<file path="src/rtl/am_mod_ctrl_if.sv">
// Host configuration channel for am_mod_ctrl: a single valid/ready transfer
// carries both phase-increment words and the target modulation depth.
interface am_mod_ctrl_if #(
    parameter int PHASE_W = 32,
    parameter int GAIN_W  = 8
);
    logic               cfg_valid;
    logic               cfg_ready;
    logic [PHASE_W-1:0] cfg_car_inc;
    logic [PHASE_W-1:0] cfg_msg_inc;
    logic [GAIN_W-1:0]  cfg_depth;

    modport master (output cfg_valid, cfg_car_inc, cfg_msg_inc, cfg_depth, input cfg_ready);
    modport slave  (input cfg_valid, cfg_car_inc, cfg_msg_inc, cfg_depth, output cfg_ready);
endinterface

</file>
<file path="src/rtl/am_mod_ctrl.sv">
// Run-time controller for the AM modulator: owns the DDS increments and message gain,
// soft-ramping the gain on start/stop/retune. Define AM_SOFT_RAMP_EN for stepped ramps.
module am_mod_ctrl #(
    parameter int PHASE_W   = 32,
    parameter int GAIN_W    = 8,
    parameter int RAMP_DIV  = 64,
    parameter int RAMP_STEP = 4
) (
    input  logic               clk,
    input  logic               rst_n,
    input  logic               start,
    input  logic               stop,
    am_mod_ctrl_if.slave       host,
    output logic [PHASE_W-1:0] car_inc,
    output logic [PHASE_W-1:0] msg_inc,
    output logic [GAIN_W-1:0]  gain,
    output logic               dds_en,
    output logic               busy,
    output logic [1:0]         state
);
    typedef enum logic [1:0] {
        IDLE      = 2'd0,
        RAMP_UP   = 2'd1,
        RUN       = 2'd2,
        RAMP_DOWN = 2'd3
    } state_t;

    state_t             state_q, state_d;
    logic [PHASE_W-1:0] car_q, car_d, msg_q, msg_d;
    logic [PHASE_W-1:0] sh_car_q, sh_car_d, sh_msg_q, sh_msg_d;
    logic [GAIN_W-1:0]  gain_q, gain_d, target_q, target_d, sh_depth_q, sh_depth_d;
    logic               pending_q, pending_d, loaded_q, loaded_d, stop_req_q, stop_req_d;
    logic               dds_en_q, dds_en_d, busy_q, busy_d, ready_q, ready_d;
    logic               xfer, apply, ramp_tick, stop_now;
    logic [GAIN_W-1:0]  up_gain, down_gain;
`ifdef AM_SOFT_RAMP_EN
    localparam int PRESC_W = (RAMP_DIV > 1) ? $clog2(RAMP_DIV) : 1;
    logic [PRESC_W-1:0] presc_q, presc_d;
`endif

    assign xfer     = host.cfg_valid & ready_q;
    assign stop_now = stop | stop_req_q;

    always_comb begin
        // NOTE: every signal written here gets a default first, so no path can infer a latch.
        state_d    = state_q;
        gain_d     = gain_q;
        target_d   = target_q;
        car_d      = car_q;
        msg_d      = msg_q;
        sh_car_d   = sh_car_q;
        sh_msg_d   = sh_msg_q;
        sh_depth_d = sh_depth_q;
        loaded_d   = loaded_q;
        stop_req_d = stop_req_q;
        dds_en_d   = dds_en_q;
        apply      = 1'b0;
`ifdef AM_SOFT_RAMP_EN
        ramp_tick = (presc_q == PRESC_W'(RAMP_DIV - 1));
        up_gain   = (32'(gain_q) + 32'(RAMP_STEP) >= 32'(target_q)) ?
                    target_q : gain_q + GAIN_W'(RAMP_STEP);
        down_gain = (32'(gain_q) <= 32'(RAMP_STEP)) ? '0 : gain_q - GAIN_W'(RAMP_STEP);
`else
        ramp_tick = 1'b1;
        up_gain   = target_q;
        down_gain = '0;
`endif
        unique case (state_q)
            IDLE: begin
                if (start && !stop && (pending_q || loaded_q)) begin
                    apply    = pending_q;
                    dds_en_d = 1'b1;
                    state_d  = RAMP_UP;
                end
            end
            RAMP_UP: begin
                if (stop) begin
                    stop_req_d = 1'b1;
                    state_d    = RAMP_DOWN;
                end else if (gain_q == target_q) begin
                    state_d = RUN;
                end else if (ramp_tick) begin
                    gain_d = up_gain;
                end
            end
            RUN: begin
                if (stop) begin
                    stop_req_d = 1'b1;
                    state_d    = RAMP_DOWN;
                end else if (pending_q) begin
                    state_d = RAMP_DOWN;
                end
            end
            RAMP_DOWN: begin
                // Increments may only change here, with the multiplier input at zero.
                if (gain_q == '0) begin
                    if (stop_now) begin
                        stop_req_d = 1'b0;
                        dds_en_d   = 1'b0;
                        state_d    = IDLE;
                    end else begin
                        apply   = pending_q;
                        state_d = RAMP_UP;
                    end
                end else begin
                    if (stop) stop_req_d = 1'b1;
                    if (ramp_tick) gain_d = down_gain;
                end
            end
        endcase

        if (apply) begin
            car_d    = sh_car_q;
            msg_d    = sh_msg_q;
            target_d = sh_depth_q;
            loaded_d = 1'b1;
        end
        if (xfer) begin
            sh_car_d   = host.cfg_car_inc;
            sh_msg_d   = host.cfg_msg_inc;
            sh_depth_d = host.cfg_depth;
        end
        pending_d = (pending_q & ~apply) | xfer;
        ready_d   = ~pending_d;
        busy_d    = (state_d != IDLE);
`ifdef AM_SOFT_RAMP_EN
        if (state_d != state_q || state_q == IDLE || state_q == RUN || ramp_tick) presc_d = '0;
        else presc_d = presc_q + PRESC_W'(1);
`endif
    end

    always_ff @(posedge clk or negedge rst_n) begin
        // NOTE: the shadow words are plain flops, not a RAM, so they take the async reset too.
        if (!rst_n) begin
            state_q    <= IDLE;
            gain_q     <= '0;
            target_q   <= '0;
            car_q      <= '0;
            msg_q      <= '0;
            sh_car_q   <= '0;
            sh_msg_q   <= '0;
            sh_depth_q <= '0;
            pending_q  <= 1'b0;
            loaded_q   <= 1'b0;
            stop_req_q <= 1'b0;
            dds_en_q   <= 1'b0;
            busy_q     <= 1'b0;
            ready_q    <= 1'b0;
`ifdef AM_SOFT_RAMP_EN
            presc_q    <= '0;
`endif
        end else begin
            // NOTE: non-blocking updates so every register samples pre-edge values.
            state_q    <= state_d;
            gain_q     <= gain_d;
            target_q   <= target_d;
            car_q      <= car_d;
            msg_q      <= msg_d;
            sh_car_q   <= sh_car_d;
            sh_msg_q   <= sh_msg_d;
            sh_depth_q <= sh_depth_d;
            pending_q  <= pending_d;
            loaded_q   <= loaded_d;
            stop_req_q <= stop_req_d;
            dds_en_q   <= dds_en_d;
            busy_q     <= busy_d;
            ready_q    <= ready_d;
`ifdef AM_SOFT_RAMP_EN
            presc_q    <= presc_d;
`endif
        end
    end

    ramp_param_ok: assert property (@(posedge clk) (RAMP_DIV >= 1) && (RAMP_STEP >= 1));

    assign host.cfg_ready = ready_q;
    assign car_inc        = car_q;
    assign msg_inc        = msg_q;
    assign gain           = gain_q;
    assign dds_en         = dds_en_q;
    assign busy           = busy_q;
    assign state          = state_q;
endmodule

</file>
<file path="src/flat_wrapper.sv">
// flat-port wrapper written by rule: the top's interface ports become plain ports
module am_mod_ctrl_flat 
#(
    parameter int PHASE_W   = 32,
    parameter int GAIN_W    = 8,
    parameter int RAMP_DIV  = 64,
    parameter int RAMP_STEP = 4
)
  (clk, rst_n, start, stop, car_inc, msg_inc, gain, dds_en, busy, state, host_cfg_valid, host_cfg_car_inc, host_cfg_msg_inc, host_cfg_depth, host_cfg_ready);
  am_mod_ctrl_if #(.PHASE_W(PHASE_W), .GAIN_W(GAIN_W)) host_i ();
  input  logic clk;
  input  logic rst_n;
  input  logic start;
  input  logic stop;
  output logic [PHASE_W-1:0] car_inc;
  output logic [PHASE_W-1:0] msg_inc;
  output logic [GAIN_W-1:0] gain;
  output logic dds_en;
  output logic busy;
  output logic [1:0] state;
  input wire logic [$bits(host_i.cfg_valid)-1:0] host_cfg_valid;
  input wire logic [$bits(host_i.cfg_car_inc)-1:0] host_cfg_car_inc;
  input wire logic [$bits(host_i.cfg_msg_inc)-1:0] host_cfg_msg_inc;
  input wire logic [$bits(host_i.cfg_depth)-1:0] host_cfg_depth;
  output wire logic [$bits(host_i.cfg_ready)-1:0] host_cfg_ready;
  assign host_i.cfg_valid = host_cfg_valid;
  assign host_i.cfg_car_inc = host_cfg_car_inc;
  assign host_i.cfg_msg_inc = host_cfg_msg_inc;
  assign host_i.cfg_depth = host_cfg_depth;
  assign host_cfg_ready = host_i.cfg_ready;
  am_mod_ctrl #(.PHASE_W(PHASE_W), .GAIN_W(GAIN_W), .RAMP_DIV(RAMP_DIV), .RAMP_STEP(RAMP_STEP)) u_core (.clk(clk), .rst_n(rst_n), .start(start), .stop(stop), .host(host_i), .car_inc(car_inc), .msg_inc(msg_inc), .gain(gain), .dds_en(dds_en), .busy(busy), .state(state));
endmodule
</file>
<file path="config.mk">
export PLATFORM = ihp-sg13g2
export DESIGN_NAME = am_mod_ctrl_flat
export DESIGN_NICKNAME = d
export VERILOG_FILES = /design/src/rtl/am_mod_ctrl_if.sv /design/src/rtl/am_mod_ctrl.sv /design/src/flat_wrapper.sv
export SDC_FILE = /design/constraint.sdc
export NUM_CORES = 1
export LEC_CHECK = 0
export BUFFER_PORTS_ARGS = -buffer_cell sg13g2_buf_2
export CAP_MARGIN = 15
export CELL_PAD_IN_SITES_DETAIL_PLACEMENT = 1
export CELL_PAD_IN_SITES_GLOBAL_PLACEMENT = 2
export CORE_MARGIN = 30
export CORE_UTILIZATION = 43
export CTS_CLUSTER_DIAMETER = 40
export DETAILED_ROUTE_END_ITERATION = 7
export HOLD_SLACK_MARGIN = 0.12
export PLACE_DENSITY_LB_ADDON = 0.1
export SYNTH_ARGS = -nofsm -noshare
export SYNTH_HDL_FRONTEND = slang
export SYNTH_SLANG_ARGS = --single-unit
</file>
<file path="constraint.sdc">
create_clock -name clk -period 2.4 [get_ports clk]
set_clock_uncertainty 0.1 [all_clocks]
set_input_delay 0.48 -clock clk [delete_from_list [all_inputs] [get_ports clk]]
set_output_delay 0.48 -clock clk [all_outputs]
set_load 0.1 [all_outputs]
</file>
======== After elaboration in Yosys (flattened, before gate mapping) ========
Index checks and enable logic that the tools add are counted.
Widths: inputs -> output; s select.
word-level totals
  flip-flop bits (word level) ............. 160
  bits of input ports ..................... 77
  output and inout port bits .............. 77
  logic and storage cells ................. 68
operators by class
  eq/ne operators ......................... 11
  mux-type cells .......................... 23
  bitwise operators ....................... 6
  reduce and logical (&&, ||, !) cells .... 14
operators with widths
  kind                number
  $mux 8              3
  $pmux 8 s2          1
  $mux 2              6
  $mux 1              9
  $eq 8x8->1          1
  $logic_not 8->1     1
  $pmux 2 s4          1
  $reduce_and 4->1    2
  $reduce_bool 2->1   4
  $ne 2x1->1 const B  3
  $ne 2x2->1 const B  3
  $pmux 1 s2          3
  $eq 2x2->1 const B  2
  $ne 3x2->1 const B  1
  $and 1x1->1         2
  $eq 2x1->1 const B  1
  $logic_and 1x1->1   2
  $logic_not 2->1     1
  $not 1->1           2
  $or 1x1->1          2
  $reduce_and 2->1    1
  $reduce_or 2->1     1
  $logic_not 1->1     1
  $logic_or 1x1->1    1

======== Longest topological paths before layout ========
Gate-level depths: netlist (run 1).
  depth after elaboration ................. 9
  depth in mapped cells ................... 7
  gate-level depth less buffers ........... 5

======== Worst setup path before layout (run 1) ========
OpenSTA, ideal clock, no wires.
  path type ............................... flip-flop to flip-flop
  from .................................... register u_core.gain_q[5], in the netlist u_core.gain[5]
  to ...................................... register u_core.gain_q[7], in the netlist u_core.gain[7]
  setup time .............................. 128 ps
  arrival time ............................ 1336 ps
  data required time ...................... 2172 ps
  setup slack ............................. 836 ps
  stages on the path, launching flop included .. 7
  path buffers ............................ 1
  clock period less this slack ............ 1564 ps
  path through ............................ dfrbpq_1 > xnor2_1 > nand4_1 > or4_1 > nand4_1 > buf_2 > mux2_2
on the way
  cells in the longest elaborated chain, start to end .. 3
  elaborated cells on any way between the ends .. 5
  those cells by class .................... eq/ne (3); reduce/logical (2)
ends and longest elaborated chain
  item                                           line                                  source
  start: declaration                             am_mod_ctrl.sv:31                     logic [GAIN_W-1:0] gain_q, gain_d, target_q, target_d, sh_depth_q, sh_depth_d;
  start signal: assignment                       am_mod_ctrl.sv:155                    gain_q <= gain_d;
  $eq 8x8->1 or $logic_not 8->1 (tied branches)  am_mod_ctrl.sv:80, am_mod_ctrl.sv:96
  $ne 2x2->1 (no source line)                    -
  $reduce_and 4->1 (no source line) (*)          -
Every way passes the cells marked *; elsewhere a longest branch is shown, timed or not.
A chain may end at the register's enable or synchronous reset.

======== Final worst setup path (run 1) ========
  from .................................... register u_core.gain_q[6], in the netlist u_core.gain[6]
  to ...................................... register u_core.msg_q[19], in the netlist u_core.msg_inc[19]
on the way
  cells in the longest elaborated chain, start to end .. 3
ends and longest elaborated chain
  item                    line                source
  $logic_not 8->1         am_mod_ctrl.sv:96   if (gain_q == '0) begin
  $mux 1                  am_mod_ctrl.sv:96
  $pmux 1 s2              am_mod_ctrl.sv:68   unique case (state_q)
  end signal: assignment  am_mod_ctrl.sv:158  msg_q <= msg_d;
  end: declaration        am_mod_ctrl.sv:29   logic [PHASE_W-1:0] car_q, car_d, msg_q, msg_d;
No other way between the ends.

==> impl_metrics.json, run 1 <==
{
  "cp.required_ps": 2550,
  "syn_nets": 466,
  "clock_latency_ps": 370,
  "die_w_um": 225.1,
  "synth_xor_area_frac": 0.009913,
  "arrival_ps": 1730,
  "slew_headroom": 0.8522,
  "power_uw": 12500,
  "synth_area_sq_um": 11710,
  "p_sw_uw": 3919,
  "tightest_slew_ps": 370.5,
  "dr.pass1.iters": 4,
  "grt_use_total": 0.06108,
  "critPathCaptureType": "register",
  "via_count": 3665,
  "grt_pass1_vias": 4400,
  "grt_pass1_wl_um": 34010,
  "cts-root-buf": "buf_8",
  "synth_cell_type_count": 28,
  "post_dp_cell_area_sq_um": 13010,
  "switching_share": 0.3135,
  "layoutNonFillerInstCount": 627,
  "setup_viol": 0,
  "drv_slew": 0,
  "n_tap_cell": 0,
  "portBuffers": 153,
  "diodes": 0,
  "power_frac_comb": 0.307,
  "fin_area_sq_um": 14520,
  "synthSimpleGateAreaFrac": 0.03129,
  "final_cell_mix": "160 x dfrbpq_1, 155 x buf_2, 151 x mux2_1, 53 x buf_1, 33 x buf_8",
  "viasPerCell": 5.845,
  "fin_setup_tns_ps": 0,
  "clkSinkCount": 160,
  "yosys_register_bits": 160,
  "drv_cap": 0,
  "violations": "fanout limit",
  "cp-start-kind": "register",
  "cts_htree_levels": 5,
  "timing.hold.ws_ps": 185.0,
  "critPathKind": "register to register",
  "grt_max_degree": 17,
  "core-area_sq_um": 26760,
  "drv_fanout": 1,
  "power.density_nw_per_um2": 861.0,
  "gp_congestion": 0.5412,
  "status": "finished, violations left",
  "rsz0062_at_grt": "false",
  "path_max_fanout": 8,
  "min_path_type": "register to register",
  "clk_path_buf_depth": 3,
  "detail-route-antenna-nets": 0,
  "final_common_cell": "dfrbpq_1",
  "dp_hpwl_um": 18260,
  "post-route-period-util": 0.6564,
  "drive_gt1_frac": 0.3397,
  "die_h_um": 225.1,
  "yosysWarningCount": 1,
  "dp_cells": 578,
  "syn_area_per_cell_sq_um": 30.11,
  "pin_count": 154,
  "synth_compound_area_frac": 0.009442,
  "drt_wl_total_um": 22980,
  "drc_errors": 0,
  "die_area_sq_um": 50650,
  "antenna_found_initial": 0,
  "fmax_mhz": 634.8,
  "cts.clk_slew.worst_paths_ps": 20,
  "drt_iter0_drc": 98,
  "nNetsFinal": 706,
  "netlist_instances": 389,
  "p_leak_uw": 0.8460,
  "synthMuxAreaShare": 0.2356,
  "post_drt_wl_per_cell_um": 36.65,
  "holdBufCountCts": 0,
  "cts_setup_buffers": 0,
  "p_clk_frac": 0.227,
  "hold_viol_final": 0,
  "min_period_ps": 1575,
  "seqPwrFrac": 0.467,
  "syn_to_final_growth_pct": 23.93,
  "rows": 43,
  "vdd_drop_max_uv": 12590,
  "ctsResizeCount": 0,
  "grt_overflow": 0,
  "start_util": 0.4377,
  "ys_seq_area_frac": 0.6691,
  "numCtsBuffers": 49,
  "synth_comb_area_leader": "multiplexers",
  "cts_tree": "done",
  "p_int_uw": 8579
}
## sequential cells by signal (all words and copies together), names as in the netlist
name / count
u_core.dds_en: 1
u_core.msg_inc: 32
u_core.host.cfg_ready: 1
u_core.sh_depth_q: 8
u_core.stop_req_q: 1
u_core.pending_q: 1
u_core.car_inc: 32
u_core.state: 2
u_core.gain: 8
u_core.sh_msg_q: 32
u_core.sh_car_q: 32
u_core.busy: 1
u_core.target_q: 8
u_core.loaded_q: 1
## worst paths after layout
kind	depth (start not counted)	endpoint	slack, ps	startpoint
setup / recovery	8	u_core.msg_inc[19]$_DFFE_PN0P_	820	u_core.gain[6]$_DFFE_PN0P_
hold / removal	1	u_core.loaded_q$_DFFE_PN0P_	180	u_core.loaded_q$_DFFE_PN0P_
setup reg to reg	8	u_core.msg_inc[19]$_DFFE_PN0P_	820	u_core.gain[6]$_DFFE_PN0P_
hold reg to reg	1	u_core.loaded_q$_DFFE_PN0P_	180	u_core.loaded_q$_DFFE_PN0P_
max in group asynchronous	4	u_core.car_inc[17]$_DFFE_PN0P_	1360	rst_n
min in group asynchronous	2	u_core.sh_car_q[30]$_DFFE_PN0P_	420	rst_n
## Yosys cell counts
library cell	n	area [sq um]
a21o_1	2	25.40
nand2b_1	2	18.14
or2_2	1	10.89
buf_8	3	70.76
xnor2_1	7	101.6
nor4_2	3	65.32
a22oi_1	2	21.70
nor2_1	3	21.77
a21oi_1	2	18.14
or4_1	1	14.52
xor2_1	1	14.52
buf_16	8	362.9
nand4_1	2	21.77
buf_1	5	36.29
nor2_2	1	10.89
o21ai_1	5	45.36
nand2_1	2	14.52
inv_1	3	16.33
mux2_2	1	19.96
nand3_1	4	36.29
dfrbpq_1	160	7838
buf_2	4	36.29
or3_1	1	12.70
nor3_1	1	9.072
nand2_2	2	21.77
nor2b_1	1	9.072
and2_1	11	99.79
mux2_1	151	2740
## cells by family after synthesis
group                     Yosys count
AOI/OAI and AO/OA                  11
buffers and inverters              23
xor gates and xnor gates            8
and+or+nand+nor                    35
muxes                             152
DFF                               160
## power groups by stage
| stage | Clock [uW] | Sequential (uW) | Combinational [uW] |
|---|---|---|---|
| after floorplan | 0 | 7610 | 1280 |
| final | 2840 | 5830 | 3830 |
| after detailed placement | 0 | 5890 | 3880 |
| after global placement | 0 | 5880 | 3830 |
| after global routing | 3010 | 5970 | 4020 |
| after CTS | 2880 | 5870 | 3890 |
## critical path: stages, from the launching register on
cell,delay [ps]
dfrbpq_1,210
nor4_2,210
nand2_2,100
nor2_2,100
a22oi_1,100
buf_4,120
buf_1,140
buf_1,200
mux2_1,170
## per-stage QoR
step | worst slack, ps | util
5_1_grt | 667.0 | 0.5425
4_1_cts | 770.8 | 0.5425
2_1_floorplan | 836.0 | -
3_3_place_gp | 610.6 | 0.4863
6_report | 824.7 | 0.5425
3_5_place_dp | 535.6 | 0.4863
## routing by layer
layer	routed length, um	global-route usage	vias up	part of all wire
Metal4	15	0	0	0.00065
Metal5	0	0	-	0
Metal3	10580	0.1009	2	0.46
Metal2	12390	0.1481	1675	0.54
Metal1	-	-	1988	-
## final cells by class
class                           instances  area [sq um]
Timing Repair Buffer                  209          1805
Inverter                                3         16.33
Multi-Input combinational cell        206          3353
Sequential cell                       160          7838
Clock buffer                           49          1504
Fill cell                            1519         12240
(Power assumes the default switching activity.)
==> inputs of run 2 (changes only) <==
--- a/config.mk
+++ b/config.mk
@@ -10,7 +10,7 @@
 export CELL_PAD_IN_SITES_DETAIL_PLACEMENT = 1
 export CELL_PAD_IN_SITES_GLOBAL_PLACEMENT = 2
 export CORE_MARGIN = 30
-export CORE_UTILIZATION = 43
+export CORE_UTILIZATION = 36
 export CTS_CLUSTER_DIAMETER = 40
 export DETAILED_ROUTE_END_ITERATION = 7
 export HOLD_SLACK_MARGIN = 0.12
==> constraint.sdc (replaced) <==
create_clock -name clk -period 1.4 [get_ports clk]
set_clock_uncertainty 0.1 [all_clocks]
set_input_delay 0.28 -clock clk [delete_from_list [all_inputs] [get_ports clk]]
set_output_delay 0.28 -clock clk [all_outputs]
set_load 0.1 [all_outputs]
==> impl_metrics.json, run 2 (synthesized netlist as in run 1, its figures left out) <==
{
  "status": "finished, violations left",
  "violations": "fanout limit",
  "place_ws_ps": -74.31,
  "drive_gt1_frac": 0.3592,
  "hold_viol_final": 0,
  "n_tap_cell": 0,
  "cts_htree_levels": 5,
  "die_area_sq_um": 57780,
  "dp_hpwl_um": 19120,
  "hold_end": "u_core.host.cfg_ready$_DFF_PN0_",
  "r2r_setup_slack_ps": 110,
  "rows": 47,
  "r2r_start": "u_core.gain[6]$_DFFE_PN0P_",
  "drc_errors": 0,
  "setup_viol": 0,
  "via_count": 4136,
  "start_util": 0.3663,
  "fin_ws_ps": 76.51,
  "slew_headroom": 0.8485,
  "detail-route-antenna-nets": 0,
  "core-area_sq_um": 31980,
  "p_leak_uw": 1.079,
  "critPathKind": "primary input to register",
  "critPathCaptureType": "register",
  "cts_tree": "done",
  "drv_cap": 0,
  "cp-start-kind": "primary input",
  "grt_overflow": 0,
  "clk_path_buf_depth": 3,
  "drv_fanout": 1,
  "drv_slew": 0,
  "cts.clk_slew.worst_paths_ps": 30,
  "post_dp_cell_area_sq_um": 13470,
  "clock_latency_ps": 370,
  "cp.required_ps": 1550,
  "wl_metal2_um": 13490,
  "post-route-period-util": 0.9454,
  "ff2ff_path_depth": 7,
  "min_period_ps": 1323,
  "gp_congestion": 0.5472,
  "min_path_type": "primary input to register",
  "r2r_end": "u_core.gain[7]$_DFFE_PN0P_",
  "grt_use_total": 0.05797,
  "power.density_nw_per_um2": 1339,
  "fmax_mhz": 755.6,
  "drt_wl_total_um": 24940,
  "cts-root-buf": "buf_8",
  "final_util": 0.5115,
  "syn_to_final_growth_pct": 39.65,
  "whs_path_depth": 3,
  "pin_count": 154,
  "arrival_ps": 1480,
  "tightest_slew_ps": 379.8,
  "antenna_found_initial": 0,
  "final_common_cell": "buf_2",
  "fin_area_sq_um": 16360,
  "vdd_drop_max_uv": 21380,
  "grt_max_degree": 17,
  "path_max_fanout": 7,
  "die_w_um": 240.4,
  "grt_pass1_wl_um": 37200,
  "drt_iter0_drc": 106,
  "grt_pass1_vias": 4880,
  "viasPerCell": 5.627,
  "portBuffers": 153,
  "numCtsBuffers": 49,
  "die_h_um": 240.4,
  "wl_metal4_um": 4,
  "timing.hold.ws_ps": 182.3,
  "diodes": 0,
  "final_cell_mix": "171 x buf_2, 151 x mux2_1, 149 x dfrbpq_1, 75 x dlygate4sd3_1, 50 x buf_8",
  "dr.pass1.iters": 4,
  "hold_start": "host_cfg_valid",
  "clkSinkCount": 160,
  "rsz0062_at_grt": "false",
  "post_drt_wl_per_cell_um": 33.93,
  "dr_wl_metal3_um": 11450,
  "nNetsFinal": 812
}
==> run 2: changes by cell type in the layout (fill, tap and decap cells not counted) <==
cell	change
buf_1	-7
buf_2	+16
buf_4	+7
buf_8	+17
dfrbpq_1	-11
dfrbpq_2	+11
dlygate4sd3_1	+75
==> run 2: metal layers <==
metal,part of all wire,vias to the layer above,global-route usage
Metal5,0,-,0
Metal4,0.00016,0,0
Metal3,0.46,2,0.09673
Metal2,0.54,1922,0.1395
Metal1,-,2212,-
==> run 2: cell type report <==
type	count	area (sq um)
Inverter	3	16.33
Sequential cell	160	7858
Fill cell	1873	15620
Multi-Input combinational cell	206	3353
Timing Repair Buffer	315	3612
Clock buffer	51	1519
==> run 2: worst max-delay path by stage <==
stage	from	end	depth (start not counted)
after floorplan	u_core.gain[5]$_DFFE_PN0P_	u_core.gain[7]$_DFFE_PN0P_	6
after global placement	u_core.gain[6]$_DFFE_PN0P_	u_core.gain[7]$_DFFE_PN0P_	5
after detailed placement	u_core.gain[0]$_DFFE_PN0P_	u_core.gain[7]$_DFFE_PN0P_	5
after CTS	u_core.gain[0]$_DFFE_PN0P_	u_core.car_inc[21]$_DFFE_PN0P_	7
after global routing	u_core.gain[2]$_DFFE_PN0P_	u_core.car_inc[27]$_DFFE_PN0P_	8
final	stop	u_core.car_inc[9]$_DFFE_PN0P_	9
==> run 2: critical path, stage by stage <==
cell	delay, ps
dlygate4sd3_1	350
buf_2	110
nor2_1	60
and2_1	80
a22oi_1	100
buf_2	130
buf_1	80
buf_4	120
mux2_1	170
==> run 2: what timing repair did <==
action	4_1_cts	5_1_grt
hold buffers	75	0
gates resized for setup	0	5
endpoints found under the hold margin	78	0
pin swaps	1	5
setup buffers	1	14
setup endpoints to repair	8	41
==> run 2: stage by stage <==
step | total power (uW) | setup TNS [ps] | cells
after floorplan | 15270 | 0 | 389
after global placement | 16880 | -203.6 | 594
after detailed placement | 17000 | -440.7 | 594
after CTS | 22080 | 0 | 721
after global routing | 22770 | 0 | 735
final | 21900 | 0 | 735
==> run 2: report_power, final <==
group / total, uW / internal, uW / switching [uW]
clock network: 4880 / 3400 / 1480
registers: 9990 / 9190 / 800
logic: 7020 / 2490 / 4530
total: 21900 / 15100 / 6820
==> inputs of run 3 (changes only) <==
--- a/config.mk
+++ b/config.mk
@@ -14,7 +14,7 @@
 export CTS_CLUSTER_DIAMETER = 40
 export DETAILED_ROUTE_END_ITERATION = 7
 export HOLD_SLACK_MARGIN = 0.12
-export PLACE_DENSITY_LB_ADDON = 0.1
+export PLACE_DENSITY = 0.75
 export SYNTH_ARGS = -nofsm -noshare
 export SYNTH_HDL_FRONTEND = slang
 export SYNTH_SLANG_ARGS = --single-unit
==> impl_metrics.json, run 3 (synthesized netlist as in run 1, its figures left out) <==
{
  "drt_wl_total_um": 24410,
  "syn_to_final_growth_pct": 38.13,
  "slew_headroom": 0.9017,
  "multiInputGateArea_sq_um": 3353,
  "power_uw": 21780,
  "worst-path-buf-inv": 3,
  "cts.clk_slew.worst_paths_ps": 30,
  "worstSetupPathDepth": 8,
  "gp_congestion": 0.5374,
  "fillers": 1860,
  "drv_slew": 0,
  "ff2ff_path_depth": 8,
  "hold_start": "stop",
  "diodes": 0,
  "portBuffers": 153,
  "die_h_um": 240.4,
  "cpPeakStageDelay_ps": 200,
  "clkSinkCount": 160,
  "cp.required_ps": 1550,
  "r2r_start": "u_core.gain[4]$_DFFE_PN0P_",
  "tightest_slew_ps": 246.5,
  "drive_gt1_frac": 0.3594,
  "die_w_um": 240.4,
  "nNetsFinal": 791,
  "drv_cap": 0,
  "cp-start-kind": "register",
  "power.density_nw_per_um2": 1346,
  "rsz0062_at_grt": "true",
  "setup_viol": 0,
  "post-route-period-util": 0.9340,
  "drv_fanout": 1,
  "critPathKind": "register to register",
  "antenna_found_initial": 0,
  "start_util": 0.3663,
  "cts_tree": "done",
  "min_path_type": "primary input to register",
  "cts_htree_levels": 5,
  "dr_wl_metal3_um": 11250,
  "numCtsBuffers": 49,
  "pin_count": 154,
  "final_cell_mix": "166 x buf_2, 151 x mux2_1, 149 x dfrbpq_1, 75 x dlygate4sd3_1, 49 x buf_8",
  "fmax_mhz": 764.8,
  "cts-root-buf": "buf_8",
  "drt_iter0_drc": 134,
  "path_max_fanout": 8,
  "status": "finished, violations left",
  "crit_path_start": "u_core.gain[4]$_DFFE_PN0P_",
  "detail-route-antenna-nets": 0,
  "layoutNonFillerInstCount": 715,
  "core-area_sq_um": 31980,
  "wl_metal4_um": 123,
  "violations": "fanout limit",
  "min_period_ps": 1308,
  "grt_overflow": 0,
  "wl_metal2_um": 13040,
  "critPathCaptureType": "register",
  "drc_errors": 0,
  "crit_chain": "nor4_2 > nand2_2 > nor2_2 > a22oi_1 > buf_4 > buf_4 > buf_8 > mux2_1",
  "r2r_setup_slack_ps": 90,
  "r2r_end": "u_core.msg_inc[18]$_DFFE_PN0P_",
  "clock_latency_ps": 370,
  "final_common_cell": "buf_2",
  "crit_family": "simple AND/OR/NAND/NOR gates",
  "via_count": 4063,
  "p_leak_uw": 1.093,
  "die_area_sq_um": 57780,
  "grt_pass1_vias": 4795,
  "grt_use_total": 0.05729,
  "final_util": 0.5060,
  "dr.pass1.iters": 4,
  "regArea_sq_um": 7858,
  "dp_hpwl_um": 18600,
  "dp_cells": 586,
  "viasPerCell": 5.683,
  "vdd_drop_max_uv": 10060,
  "whs_path_depth": 4,
  "grt_pass1_wl_um": 36880,
  "clk_path_buf_depth": 3,
  "hold_end": "u_core.state[1]$_DFF_PN0_",
  "arrival_ps": 1460,
  "grt_max_degree": 17,
  "cpMostUsedCell": "buf_4",
  "post_drt_wl_per_cell_um": 34.14,
  "crit_slowest_cell": "dfrbpq_2",
  "rows": 47,
  "n_tap_cell": 0,
  "hold_viol_final": 0
}
==> run 3: worst max-delay path by stage <==
stage                                          end  slack [ps]
detailed placement      u_core.gain[7]$_DFFE_PN0P_         -50
floorplan               u_core.gain[7]$_DFFE_PN0P_          20
global route         u_core.msg_inc[8]$_DFFE_PN0P_         -20
CTS                 u_core.msg_inc[12]$_DFFE_PN0P_         0.9
global placement    u_core.msg_inc[21]$_DFFE_PN0P_         -10
finish              u_core.msg_inc[18]$_DFFE_PN0P_          90
==> run 3: metal layers <==
layer	GRT usage	part of all wire	up-vias
Metal1	-	-	2175
Metal2	0.1387	0.53	1873
Metal3	0.09497	0.46	15
Metal4	0	0.0050	0
Metal5	0	0	-
==> run 3: tightest hold or removal path: cells and delay by family <==
family	cells	cell delay [ps]
AO/OA/AOI/OAI	2	140
buffers and inverters	2	180
==> run 3: through the flow <==
step	TNS (ps)	setup slack (ps)	hold slack, ps	cell area (sq um)
6_report	0	92.44	158.6	16180
5_1_grt	-383.3	-23.95	140.0	16180
4_1_cts	0	0.8791	126.1	16100
3_5_place_dp	-1389	-51.75	181.9	13320
3_3_place_gp	-265.9	-13.71	179.8	13300
2_1_floorplan	0	24.91	164.1	11730
==> run 3: area by class of cell <==
cell class,count,area share
clock buffer,52,0.09430
sequential,160,0.4856
multi-input combinational,206,0.2072
timing repair buffer,294,0.2118
inverter,3,0.001009
==> run 3: power breakdown <==
group	internal (uW)	switching, uW	total (uW)
logic	2410	4480	6890
registers	9190	822	10000
clock network	3410	1470	4880
total	15000	6770	21800
==> run 3: what timing repair did <==
item                       4_1_cts  5_1_grt
hold endpoints to repair        76        0
gates resized for setup          3       10
setup buffers                    1        1
setup endpoints to repair       19       56
hold buffers                    75        0
pin swaps                        1        2
